### src/rtl/pipe_register.sv
// Multi-stage elastic pipeline register with per-stage valids, collapsing bubbles,
// global clock enable and synchronous flush. Define PIPE_REGISTER_COUNT_EN to build the occupancy counter.
module pipe_register #(
    parameter int                    WORD_WIDTH  = 32,
    parameter int                    DEPTH       = 2,
    parameter logic [WORD_WIDTH-1:0] RESET_VALUE = '0
) (
    input  logic                         clk,
    input  logic                         reset_n,
    input  logic                         clk_en,
    input  logic                         flush,
    input  logic                         i_valid,
    output logic                         o_ready,
    input  logic [WORD_WIDTH-1:0]        i_data,
    output logic                         o_valid,
    input  logic                         i_ready,
    output logic [WORD_WIDTH-1:0]        o_data,
    output logic [$clog2(DEPTH+1)-1:0]   o_count
);

    generate
        if (DEPTH < 1) begin : g_bad_depth
            $error("pipe_register: DEPTH must be at least 1");
        end
    endgenerate

    // Handshake: a word moves across a port on a rising edge exactly when valid and ready
    // are both high in the cycle before it; valid never waits on ready, and ready may
    // depend combinationally on the downstream ready of the same cycle.
    logic [DEPTH-1:0]      valid_q;
    logic [DEPTH-1:0]      adv;
    logic [DEPTH-1:0]      free;
    logic [WORD_WIDTH-1:0] data_q [DEPTH];

    // Ready ripples from the output back to stage 0: a stage is free when empty or draining.
    always_comb begin
        logic downstream_free;
        downstream_free = i_ready;
        adv  = '0;
        free = '0;
        for (int k = DEPTH - 1; k >= 0; k--) begin
            adv[k]          = valid_q[k] & downstream_free;
            free[k]         = ~valid_q[k] | adv[k];
            downstream_free = free[k];
        end
    end

    assign o_ready = clk_en & ~flush & free[0];
    assign o_valid = clk_en & valid_q[DEPTH-1];
    assign o_data  = data_q[DEPTH-1];

    always_ff @(posedge clk or negedge reset_n) begin
        if (!reset_n) begin
            valid_q <= '0;
            for (int k = 0; k < DEPTH; k++) data_q[k] <= RESET_VALUE;
        end else if (flush) begin
            valid_q <= '0;
            for (int k = 0; k < DEPTH; k++) data_q[k] <= RESET_VALUE;
        end else if (clk_en) begin
            if (free[0]) begin
                valid_q[0] <= i_valid & o_ready;
                data_q[0]  <= i_data;
            end
            for (int k = 1; k < DEPTH; k++) begin
                if (free[k]) begin
                    valid_q[k] <= adv[k-1];
                    data_q[k]  <= data_q[k-1];
                end
            end
        end
    end

`ifdef PIPE_REGISTER_COUNT_EN
    localparam int CW = $clog2(DEPTH + 1);

    logic [CW-1:0] count_q;
    logic          in_xfer;
    logic          out_xfer;

    assign in_xfer  = i_valid & o_ready;
    assign out_xfer = o_valid & i_ready;

    // Tracks accepts minus deliveries; bounded by the stage count so it cannot wrap.
    always_ff @(posedge clk or negedge reset_n) begin
        if (!reset_n) begin
            count_q <= '0;
        end else if (flush) begin
            count_q <= '0;
        end else if (clk_en) begin
            if (in_xfer & ~out_xfer) begin
                count_q <= count_q + 1'b1;
            end else if (out_xfer & ~in_xfer) begin
                count_q <= count_q - 1'b1;
            end
        end
    end

    assign o_count = count_q;
`else
    assign o_count = '0;
`endif

endmodule

### config.mk
export PLATFORM = ihp-sg13g2
export DESIGN_NAME = pipe_register
export DESIGN_NICKNAME = d
export VERILOG_FILES = /design/src/rtl/pipe_register.sv
export SDC_FILE = /design/constraint.sdc
export NUM_CORES = 1
export LEC_CHECK = 0
export ABC_AREA = 1
export ABC_CLOCK_PERIOD_IN_PS = 900
export CAP_MARGIN = 20
export CORE_MARGIN = 22
export CORE_UTILIZATION = 60
export DETAILED_ROUTE_END_ITERATION = 7
export DONT_BUFFER_PORTS = 1
export PLACE_DENSITY = 0.91
export SLEW_MARGIN = 20
export SYNTH_ARGS = -nofsm -noshare
export SYNTH_HDL_FRONTEND = slang
export SYNTH_SLANG_ARGS = --single-unit
### constraint.sdc
create_clock -name clk -period 0.9 [get_ports clk]
set_input_delay 0 -clock clk [delete_from_list [all_inputs] [get_ports clk]]
set_output_delay 0 -clock clk [all_outputs]
set_load 0.005 [all_outputs]
Word-level counts from Yosys, hierarchy flattened
Cells that the tools add are included.
W data, S select, Z words.

storage, ports and cells
  bits of input ports = 38
  bits in registers = 66
  logic and storage cells = 28
  output and inout port bits = 36

operators by class
  muxes and demuxes = 8
  reductions and logical operators = 5
  bitwise logic cells = 11

operators with widths
  operator            count
  $mux W64            2
  $mux W32            2
  $and A1 B1 Y1       6
  $reduce_bool A2 Y1  3
  $mux W2             2
  $reduce_and A2 Y1   2
  $not A1 Y1          3
  $mux W1             2
  $or A1 B1 Y1        2

Logic depth before layout (Yosys ltp)
Gate-level depths: netlist of run 1.

  depth after elaboration = 9
  mapped depth = 7
  depth with buffers taken out = 6

Worst setup path after synthesis of run 1
Ideal clock, no wire load.

  kind = flip-flop to flip-flop
  start point = register valid_q[1]
  end point = register data_q[36] (netlist name)
  arrival = 0.640 ns
  path slack = 0.140 ns
  library setup time = 0.120 ns
  buffers on the path = 2
  data required time = 0.780 ns
  stages on the path, launching flop included = 7
  period minus slack after synthesis = 0.760 ns
  cell sequence = dfrbpq_1 nand3_1 buf_4 nand2_2 buf_8 nand3_1 nand2_1

on the way
  cells in the longest elaborated chain, start to end = 6

ends and longest elaborated chain
  item                                         line    text
  start, declared                              30      logic [DEPTH-1:0] valid_q;
  start signal, assigned by index              66      valid_q[k] <= adv[k-1];
  $and A1 B1 Y1 or $not A1 Y1 (tied branches)  42, 43
  $or A1 B1 Y1 (*)                             43      free[k] = ~valid_q[k] | adv[k];
  $and A1 B1 Y1 (*)                            42      adv[k] = valid_q[k] & downstream_free;
  $or A1 B1 Y1 (*)                             43
  $reduce_bool A2 Y1 (no source line) (*)      n/a
  $reduce_and A2 Y1 (no source line) (*)       n/a
  end signal, assigned by index                67      data_q[k] <= data_q[k-1];
  end, declared                                33      logic [WORD_WIDTH-1:0] data_q [DEPTH];

Every way passes the cells marked *; elsewhere a longest branch is shown, timed or not.
A chain may end at the register's enable or synchronous reset.

Worst setup path in the final report of run 1
  start point = register valid_q[1]
  end point = register data_q[47] (netlist name)

The elaborated chain is that of the path after synthesis.

==> results of run 1 <==
==> state kept, by name (all words and copies together), names as in the netlist <==
| name | flops |
|---|---|
| valid_q | 2 |
| data_q | 32 |
| o_data | 32 |
==> timing repair <==
item                                   in CTS  in global routing
setup endpoints to repair                  25                 43
setup buffers                               1                  8
pin swaps                                   2                  3
gates resized for setup                    11                  9
endpoints found under the hold margin     129                107
==> final cells by class <==
cell class / count / area (µm²)
inverter: 3 / 19.96
timing repair buffer: 80 / 1078
tie: 2 / 14.52
clock buffer: 17 / 391.9
fill: 386 / 2518
sequential: 66 / 3237
multi-input combinational: 206 / 1918
clock inverter: 14 / 76.20
==> kinds of logic after synthesis <==
| logic type | after synthesis |
|---|---|
| AND/OR/NAND/NOR | 205 |
| flip-flops | 66 |
| buffers and inverters | 61 |
| AO/OA/AOI/OAI | 1 |
| other | 1 |
==> critical path, delay by kind of cell (launching register included) <==
family	cells	cell delay (ns)
DFF	1	0.20
buffers and inverters	3	0.23
and+or+nand+nor	4	0.33
==> where the power goes <==
part	internal [mW]	total (mW)	switching, mW
Combinational	0.203	0.359	0.156
Clock	1.39	2.24	0.860
Sequential	4.12	4.19	0.0607
==> synthesized netlist by cell type, drive strengths merged <==
cell    number  area share
buf         58        0.11
a21oi        1      0.0025
nand4       33       0.062
nand2      137        0.21
inv          3      0.0034
nor2         2      0.0031
nand3       33       0.052
tielo        1      0.0013
dfrbpq      66        0.56
==> per-stage QoR <==
stage                     power (mW)  setup TNS, ns  worst slack, ns  hold slack [ns]  cells
after floorplan                4.428              0           0.1403          0.02721    335
after global placement         4.433              0          0.05501          0.03961    314
after detailed placement       4.447        -0.1876         -0.02658          0.03908    314
after CTS                      6.791      -0.001136        -0.001136          -0.2216    380
after global routing           6.966        -0.1958         -0.03948          -0.2399    388
final                          6.789              0         0.005942          -0.2312    388
==> per-layer routing <==
metal   track usage  vias up
Metal3      0.09919       76
Metal1            -     1216
Metal5            0        -
Metal4     0.004454        2
Metal2       0.2218     1073
==> how the worst min path moves through the flow <==
| stage | startpoint | endpoint | slack, ns | depth (start not counted) |
|---|---|---|---|---|
| after CTS | reset_n | o_data[8]$_DFFE_PN0P_ | -0.22 | 0 |
| after floorplan | flush | o_ready | 0.03 | 1 |
| final | reset_n | o_data[8]$_DFFE_PN0P_ | -0.23 | 0 |
| after detailed placement | flush | o_ready | 0.04 | 1 |
| after global placement | flush | o_ready | 0.04 | 1 |
| after global routing | reset_n | o_data[8]$_DFFE_PN0P_ | -0.24 | 0 |
==> metrics, run 1 <==
compound-cell area share of the yosys netlist 0.002505; critical path's largest stage delay 0.20 ns; Finished Core Util 0.7278; tap cells 0; drt total wl 11050 µm; post-synthesis sequential area ratio 0.5579; Arr. time, crit path 1.11 ns; Area growth syn-to-layout 16.22%; via/cell ratio 6.101; largest family of logic cells by synthesized area simple AND/OR/NAND/NOR gates; CP required 1.12 ns; worst r2r dst data_q[47]$_DFFE_PN0P_; Reg clk slew, reported paths 0.03 ns; CP cell instances nand3_1 -> nand2_2 -> buf_8 -> buf_1 -> buf_1 -> nand3_1 -> nand2_1; post-route ant nets 0; Simple-Gate Fraction of Synth Area 0.3278; Clk Tree Root Cell buf_4; Cell Rows 25; # Max-Cap Violations 0; DRC 0; FMAX 1.119 GHz; R2R setup slack 0.006 ns; Clock Tree Buf Depth 2; post-DP HPWL 7500 µm; Crit Path Max Fanout 4; Num CTS Buffers 17; Hold Path Class input port to async pin; P_leak 215.2 nW; r2r startpoint valid_q[1]$_DFFE_PN0P_; Die Height 142.3 µm; Metal2 wire length 6343 µm; Iter 0 DRT Violations 188; post-synthesis mux area share 0; core region area 9253 µm²; vias in the first global route 2284; Ys Warns 1; Synth cell types 15; Post-Syn Area per Cell 17.35 µm²; top layer in use Metal5; I/O pins 74; pwr/cell area 1008 nW/µm²; Synth Instances 334; share of post-route cells with drive strength above 1 0.2835; Metal4 WL 580 µm; total global-route track usage 0.07724; remaining global-route overflow 0; status finished, violations left; RSZ-0062 raised after global routing yes; post-layout min period 0.8941 ns; Buffers on Ports 0; H-Tree Depth 4; Yosys reg bits 66; DIE AREA 20240 µm²; gp weighted congestion 0.5208; maximum VDD drop 10.72 mV; Final Hold Fails 107; CP Capture Type flop; Min Hold Slack -0.2312 ns; xor-xnor portion of the synthesized cell area 0; CTS tree done; NumNets Final 414; WL Metal3 4106 µm; max-fanout violation count 1; most frequent cells in the layout 74 x nand2_1, 64 x dfrbpq_1, 63 x nand2_2, 34 x dlygate4sd3_1; failing checks negative hold slack, max-fanout violations; Post-CTS Hold Buffers 34; total vias in the final route 2367; slowest library cell on the worst path dfrbpq_2; Worst setup endpoint data_q[47]$_DFFE_PN0P_; Final Cycle Share 0.9934; Max Slew Vio Count 0; Setup crit start kind flop; FF-to-FF path depth 7; Post-Syn Area 5795 µm²; largest net degree at the start of global routing 67; number of diodes 0; CTS sink cnt 66; first-pass GRT wire length 16580 µm; relative slew slack 0.9228; WL/cell 28.48 µm; Initial Utilization 0.6263; area post-placement 5554 µm²; Final Skew 0.002821 ns; commonest non-fill, non-tap cell in the layout nand2_1; Final setup viols 0; initial antenna violation count 0; CP Class flop to flop; post-route cell area 6735 µm²; worst-skew pair later-pin latency 0.33 ns; TritonRoute pass-1 iters 4; Slew @ Worst Pin 0.1937 ns; start point of the critical path valid_q[1]$_DFFE_PN0P_; DIE WIDTH 142.3 µm
No activity file was read; power rests on OpenSTA's default activity.
==> inputs of run 2 (changes only) <==
- REMOVE_ABC_BUFFERS: default -> 1
==> run 2 against run 1 <==
Compared with the run above: largest cell class unchanged; worst hold slack about the same; cell area grew 2.5%; critical endpoint is now o_data[14]$_DFFE_PN0P_; non-clock buffer count fell by 1; highest routed layer is now Metal4; the run still ends with negative hold slack, max-fanout violations unresolved; via count down 0.59%; clock skew rose by 0.0040 ns; sequential cell count is the same; global-route usage down 0.096 points.
==> metrics, run 2 (same netlist as run 1, synthesis figures left out) <==
Buffers on Ports 0 (unchanged); NumNets Final 413 (was 414); CTS tree done (unchanged); CP Depth 7 (unchanged); drt total wl 10830 µm (was 11050 µm); setup TNS 0 ns (unchanged); R2R setup slack 0.007 ns (was 0.006 ns); total vias in the final route 2353 (was 2367); failing checks negative hold slack, max-fanout violations (unchanged); most frequent cells in the layout 85 x nand2_2, 64 x dfrbpq_1, 52 x nand2_1, 34 x dlygate4sd3_1 (was 74 x nand2_1, 64 x dfrbpq_1, 63 x nand2_2, 34 x dlygate4sd3_1); WL/cell 27.99 µm (was 28.48 µm); tap cells 0 (unchanged); Max Slew Vio Count 0 (unchanged); Arr. time, crit path 1.11 ns (about the same); pwr/cell area 983.5 nW/µm² (was 1008 nW/µm²); Clk Tree Root Cell buf_4 (unchanged); Crit Path Max Fanout 8 (was 4); Setup crit start kind flop (unchanged); gp weighted congestion 0.5164 (was 0.5208); Cell Rows 25 (unchanged); CP dominant cell by count nand2_2; Final setup viols 0 (unchanged); DIE WIDTH 142.3 µm (unchanged); Metal2 wire length 6172 µm (was 6343 µm); fillers 378 (was 386); DIE AREA 20240 µm² (unchanged); number of diodes 0 (unchanged); post-DP HPWL 7471 µm (was 7500 µm); sw frac 0.1571 (was 0.1586); Reg clk slew, reported paths 0.03 ns (about the same); Clock Tree Buf Depth 2 (unchanged); CP cell instances buf_2 -> nand2_2 -> a21oi_2 -> buf_8 -> buf_8 -> nand2_2 -> nand2_2 (was nand3_1 -> nand2_2 -> buf_8 -> buf_1 -> buf_1 -> nand3_1 -> nand2_1); via/cell ratio 6.080 (was 6.101); initial antenna violation count 0 (unchanged); I/O pins 74 (unchanged); slowest library cell on the worst path dfrbpq_2 (unchanged); Switch Pwr 1.067 mW (was 1.076 mW); share of post-route cells with drive strength above 1 0.3463 (was 0.2835); Final Cycle Share 0.9917 (was 0.9934); CP delay by family, top buffers and inverters (was simple AND/OR/NAND/NOR gates); Register Area 3237 µm² (unchanged); critical path's largest stage delay 0.20 ns (about the same); largest net degree at the start of global routing 67 (unchanged); total global-route track usage 0.07628 (was 0.07724); r2r startpoint valid_q[1]$_DFFE_PN0P_ (unchanged); post-route ant nets 0 (unchanged); CP required 1.12 ns (about the same); Initial Utilization 0.6263 (unchanged); status finished, violations left (unchanged); Sequential Power Share 0.617 (was 0.616); Worst setup endpoint o_data[14]$_DFFE_PN0P_ (was data_q[47]$_DFFE_PN0P_); Logic pwr share 0.055 (was 0.053); CP bufs+invs 3 (unchanged); Iter 0 DRT Violations 169 (was 188); Die Height 142.3 µm (unchanged); post-layout min period 0.8925 ns (was 0.8941 ns); P_int 5.721 mW (was 5.712 mW); RSZ-0062 raised after global routing yes (unchanged); FMAX 1.120 GHz (was 1.119 GHz); WL Metal3 4378 µm (was 4106 µm); Hold Path Class input port to async pin (unchanged); Post-CTS Hold Buffers 34 (unchanged); Clk pwr share 0.328 (was 0.331); DRC 0 (unchanged); CP Class flop to flop (unchanged); Final Hold Fails 102 (was 107); Min Hold Slack -0.2315 ns (was -0.2312 ns); Metal4 WL 283 µm (was 580 µm); Slew @ Worst Pin 0.1921 ns (was 0.1937 ns); first-pass GRT wire length 16550 µm (was 16580 µm); # Max-Cap Violations 0 (unchanged); Area growth syn-to-layout 19.10% (was 16.22%); FF-to-FF path depth 7 (unchanged); Num CTS Buffers 17 (unchanged); TritonRoute pass-1 iters 4 (unchanged); max-fanout violation count 1 (unchanged); commonest non-fill, non-tap cell in the layout nand2_2 (was nand2_1); worst r2r dst o_data[14]$_DFFE_PN0P_ (was data_q[47]$_DFFE_PN0P_); worst-skew pair later-pin latency 0.33 ns (about the same); P_leak 208.3 nW (was 215.2 nW); maximum VDD drop 12.26 mV (was 10.72 mV); multi-input combinational cell area 1994 µm² (was 1918 µm²); Final Skew 0.006825 ns (was 0.002821 ns); relative slew slack 0.9234 (was 0.9228); CTS sink cnt 66 (unchanged); Finished Core Util 0.7459 (was 0.7278); vias in the first global route 2377 (was 2284); Final Power 6.788 mW (was 6.789 mW); start point of the critical path valid_q[1]$_DFFE_PN0P_ (unchanged); core region area 9253 µm² (unchanged); remaining global-route overflow 0 (unchanged); CP Capture Type flop (unchanged); H-Tree Depth 4 (unchanged)
[run 2: changes by cell type in the layout (fill, tap and decap cells not counted), sizes merged]
cell / delta
buf: -1
[run 2: repair_timing]
| item | CTS | global route |
|---|---|---|
| pin swaps | 3 | 8 |
| endpoints found under the hold margin | 131 | 101 |
| endpoints found under the setup margin | 10 | 57 |
| setup buffers | 3 | 4 |
| gates resized for setup | 4 | 39 |
[run 2: worst min path at each step]
stage / start / end / slack, ns / cells after the start
final: reset_n / data_q[34]$_DFFE_PN0P_ / -0.23 / 0
after global routing: reset_n / data_q[34]$_DFFE_PN0P_ / -0.25 / 0
after CTS: reset_n / data_q[50]$_DFFE_PN0P_ / -0.22 / 0
after detailed placement: flush / o_ready / 0.04 / 1
after global placement: flush / o_ready / 0.04 / 1
after floorplan: flush / o_ready / 0.03 / 1
[run 2: worst register-to-register path, stage delays in order (launching register included)]
cell and delay (ns):
dfrbpq_2 0.20, buf_2 0.08, nand2_2 0.07, a21oi_2 0.14
buf_8 0.13, buf_8 0.09, nand2_2 0.05, nand2_2 0.03
[run 2: power groups by stage]
stage / registers [mW] / logic (mW) / clock network (mW)
final: 4.19 / 0.376 / 2.22
after global routing: 4.20 / 0.404 / 2.37
after CTS: 4.19 / 0.342 / 2.26
after detailed placement: 4.22 / 0.242 / 0
after global placement: 4.22 / 0.230 / 0
after floorplan: 4.20 / 0.135 / 0
[run 2: area by class of cell]
cell class | count | share of cell area
tie cells | 2 | 0.002103
multi-input cells | 206 | 0.2889
flip-flops and latches | 66 | 0.4690
inverters | 3 | 0.002892
clock inverters | 14 | 0.01104
repair buffers | 79 | 0.1693
clock buffers | 17 | 0.05678
[run 2: per-layer routing]
layer,up-vias,GRT usage,part of all wire
Metal1,1212,-,-
Metal2,1070,0.2112,0.57
Metal3,71,0.1072,0.40
Metal4,0,0,0.026
Metal5,-,0,0
[run 2: through the flow]
step           hold slack, ns  worst slack, ns  instance area [µm²]  cells
5_1_grt               -0.2463         -0.03084                 6902    387
4_1_cts               -0.2204         0.002139                 6713    386
3_5_place_dp          0.04068         -0.01491                 5655    318
3_3_place_gp          0.03913          0.05547                 5655    318
6_report              -0.2315         0.007481                 6902    387
2_1_floorplan         0.02721          -0.7078                 5182    277
==> inputs of run 3 (changes only) <==
- CORE_ASPECT_RATIO: default -> 0.5
==> run 3 against run 2 <==
Compared with the run above: the flow finishes with violations (negative hold slack, max-fanout violations, negative setup slack); critical path depth down 2; non-clock buffer count shrank 4; sequential share of layout area down 1.8 points; cell area rose by 4.1%; critical endpoint is now data_q[37]$_DFFE_PN0P_; largest power group unchanged; highest routed layer is now Metal5.
==> metrics, run 3 (same netlist as run 1, synthesis figures left out) <==
Metal4 WL 1733 µm (was 283 µm); Initial Utilization 0.6140 (was 0.6263); post-route ant nets 0 (unchanged); via/cell ratio 7.454 (was 6.080); Crit Path Max Fanout 6 (was 8); Iter 0 DRT Violations 335 (was 169); maximum VDD drop 13.21 mV (was 12.26 mV); gp weighted congestion 0.5104 (was 0.5164); Post-CTS Hold Buffers 34 (unchanged); setup TNS -0.4560 ns (was 0 ns); TritonRoute pass-1 iters 4 (unchanged); number of diodes 0 (unchanged); most frequent cells in the layout 73 x nand2_1, 64 x nand2_2, 64 x dfrbpq_1, 34 x dlygate4sd3_1 (was 85 x nand2_2, 64 x dfrbpq_1, 52 x nand2_1, 34 x dlygate4sd3_1); vias in the first global route 2649 (was 2377); Final Hold Fails 99 (was 102); status finished, violations left (unchanged); Logic pwr share 0.046 (was 0.055); Setup crit start kind flop (unchanged); Hold Path Class input port to async pin (unchanged); min setup slack post-route -0.04712 ns (was 0.007481 ns); commonest non-fill, non-tap cell in the layout nand2_1 (was nand2_2); tap cells 0 (unchanged); Slew @ Worst Pin 0.1703 ns (was 0.1921 ns); initial antenna violation count 0 (unchanged); # Max-Cap Violations 0 (unchanged); Final setup viols 24 (was 0); P_leak 227.4 nW (was 208.3 nW); worst-skew pair later-pin latency 0.29 ns (was 0.33 ns); Die Height 113.5 µm (was 142.3 µm); Metal2 wire length 7751 µm (was 6172 µm); Min Hold Slack -0.1935 ns (was -0.2315 ns); max-fanout violation count 1 (unchanged); DRC 0 (unchanged); failing checks negative hold slack, max-fanout violations, negative setup slack (was negative hold slack, max-fanout violations); DIE WIDTH 183.0 µm (was 142.3 µm); Finished Core Util 0.7611 (was 0.7459); Clk pwr share 0.459 (was 0.328); H-Tree Depth 4 (unchanged); start point of the critical path valid_q[1]$_DFFE_PN0P_ (unchanged); Max Slew Vio Count 0 (unchanged); first-pass GRT wire length 20400 µm (was 16550 µm); share of post-route cells with drive strength above 1 0.2898 (was 0.3463); Clock Tree Buf Depth 2 (unchanged); Clk Tree Root Cell buf_8 (was buf_4); Arr. time, crit path 1.11 ns (about the same); pwr/cell area 1183 nW/µm² (was 983.5 nW/µm²); CP Class flop to flop (unchanged); drt total wl 15020 µm (was 10830 µm); DIE AREA 20770 µm² (was 20240 µm²); WL Metal3 5527 µm (was 4378 µm); Final Cycle Share 1.052 (was 0.9917); CTS tree done (unchanged); CP required 1.06 ns (was 1.12 ns); r2r startpoint valid_q[1]$_DFFE_PN0P_ (unchanged); WL/cell 39.22 µm (was 27.99 µm); post-layout min period 0.9471 ns (was 0.8925 ns); Final Power 8.498 mW (was 6.788 mW); NumNets Final 409 (was 413); P_int 7.039 mW (was 5.721 mW); Area growth syn-to-layout 23.95% (was 19.10%); CTS sink cnt 66 (unchanged); total global-route track usage 0.09131 (was 0.07628); largest net degree at the start of global routing 67 (unchanged); Sequential Power Share 0.495 (was 0.617); FMAX 1.056 GHz (was 1.120 GHz); core region area 9439 µm² (was 9253 µm²); Final Skew 0.003827 ns (was 0.006825 ns); Buffers on Ports 0 (unchanged); sw frac 0.1716 (was 0.1571); post-DP HPWL 7317 µm (was 7471 µm); RSZ-0062 raised after global routing yes (unchanged); I/O pins 74 (unchanged); Cell Rows 18 (was 25); Switch Pwr 1.459 mW (was 1.067 mW); CP Capture Type flop (unchanged); total vias in the final route 2855 (was 2353); Num CTS Buffers 17 (unchanged); remaining global-route overflow 0 (unchanged); FF-to-FF path depth 5 (was 7); Reg clk slew, reported paths 0.03 ns (about the same); relative slew slack 0.9321 (was 0.9234)
## run 3: changes by cell type in the layout (fill, tap and decap cells not counted), moves of 2 or more
cell,change
nand2_1,+21
nand2_2,-21
buf_16,+15
buf_8,-10
buf_2,-6
buf_4,-2
## run 3: area by class of cell
class	count	area [µm²]
fill	293	2255
tie	2	14.52
clock inverter	14	76.20
timing repair buffer	75	1165
clock buffer	17	749.3
multi-input combinational	206	1921
inverter	3	19.96
sequential	66	3237
## run 3: power by group through the flow
stage / registers [mW] / logic, mW / clock network [mW]
floorplan: 4.20 / 0.135 / 0
global placement: 4.22 / 0.222 / 0
detailed placement: 4.22 / 0.235 / 0
CTS: 4.20 / 0.348 / 3.80
global route: 4.21 / 0.419 / 4.03
finish: 4.20 / 0.395 / 3.90
## run 3: path summary, 6_finish.rpt
| check | to | slack (ns) |
|---|---|---|
| setup / recovery | data_q[37]$_DFFE_PN0P_ | -0.05 |
| hold / removal | o_data[9]$_DFFE_PN0P_ | -0.19 |
| setup reg to reg | data_q[37]$_DFFE_PN0P_ | -0.05 |
| hold reg to reg | o_data[6]$_DFFE_PN0P_ | 0.30 |
| max in group asynchronous | data_q[40]$_DFFE_PN0P_ | 1.04 |
| min in group clk | data_q[50]$_DFFE_PN0P_ | -0.17 |
## run 3: routing by layer
metal	global-route usage	vias up	share of wire
Metal2	0.2587	1408	0.52
Metal3	0.1184	244	0.37
Metal5	0	-	0.00067
Metal4	0.009548	2	0.12
Metal1	-	1201	-
## run 3: worst max-delay path: stages, from the launching register on
cell and delay (ns):
dfrbpq_2 0.21, nand3_1 0.13, nand2_2 0.15, buf_1 0.16, nand3_1 0.11, nand2_1 0.06
## run 3: through the flow
| step | cell area, µm² | cells | setup WS, ns |
|---|---|---|---|
| 2_1_floorplan | 5182 | 277 | -0.7078 |
| 3_3_place_gp | 5577 | 311 | 0.04355 |
| 3_5_place_dp | 5577 | 311 | -0.03819 |
| 4_1_cts | 7027 | 380 | -0.001714 |
| 5_1_grt | 7183 | 383 | -0.1368 |
| 6_report | 7183 | 383 | -0.04712 |
## run 3: timing repair
item | in CTS | in global routing
setup buffers | 4 | 5
gates resized for setup | 9 | 20
pin swaps | 3 | 6
hold endpoints to repair | 116 | 99
endpoints found under the setup margin | 23 | 37
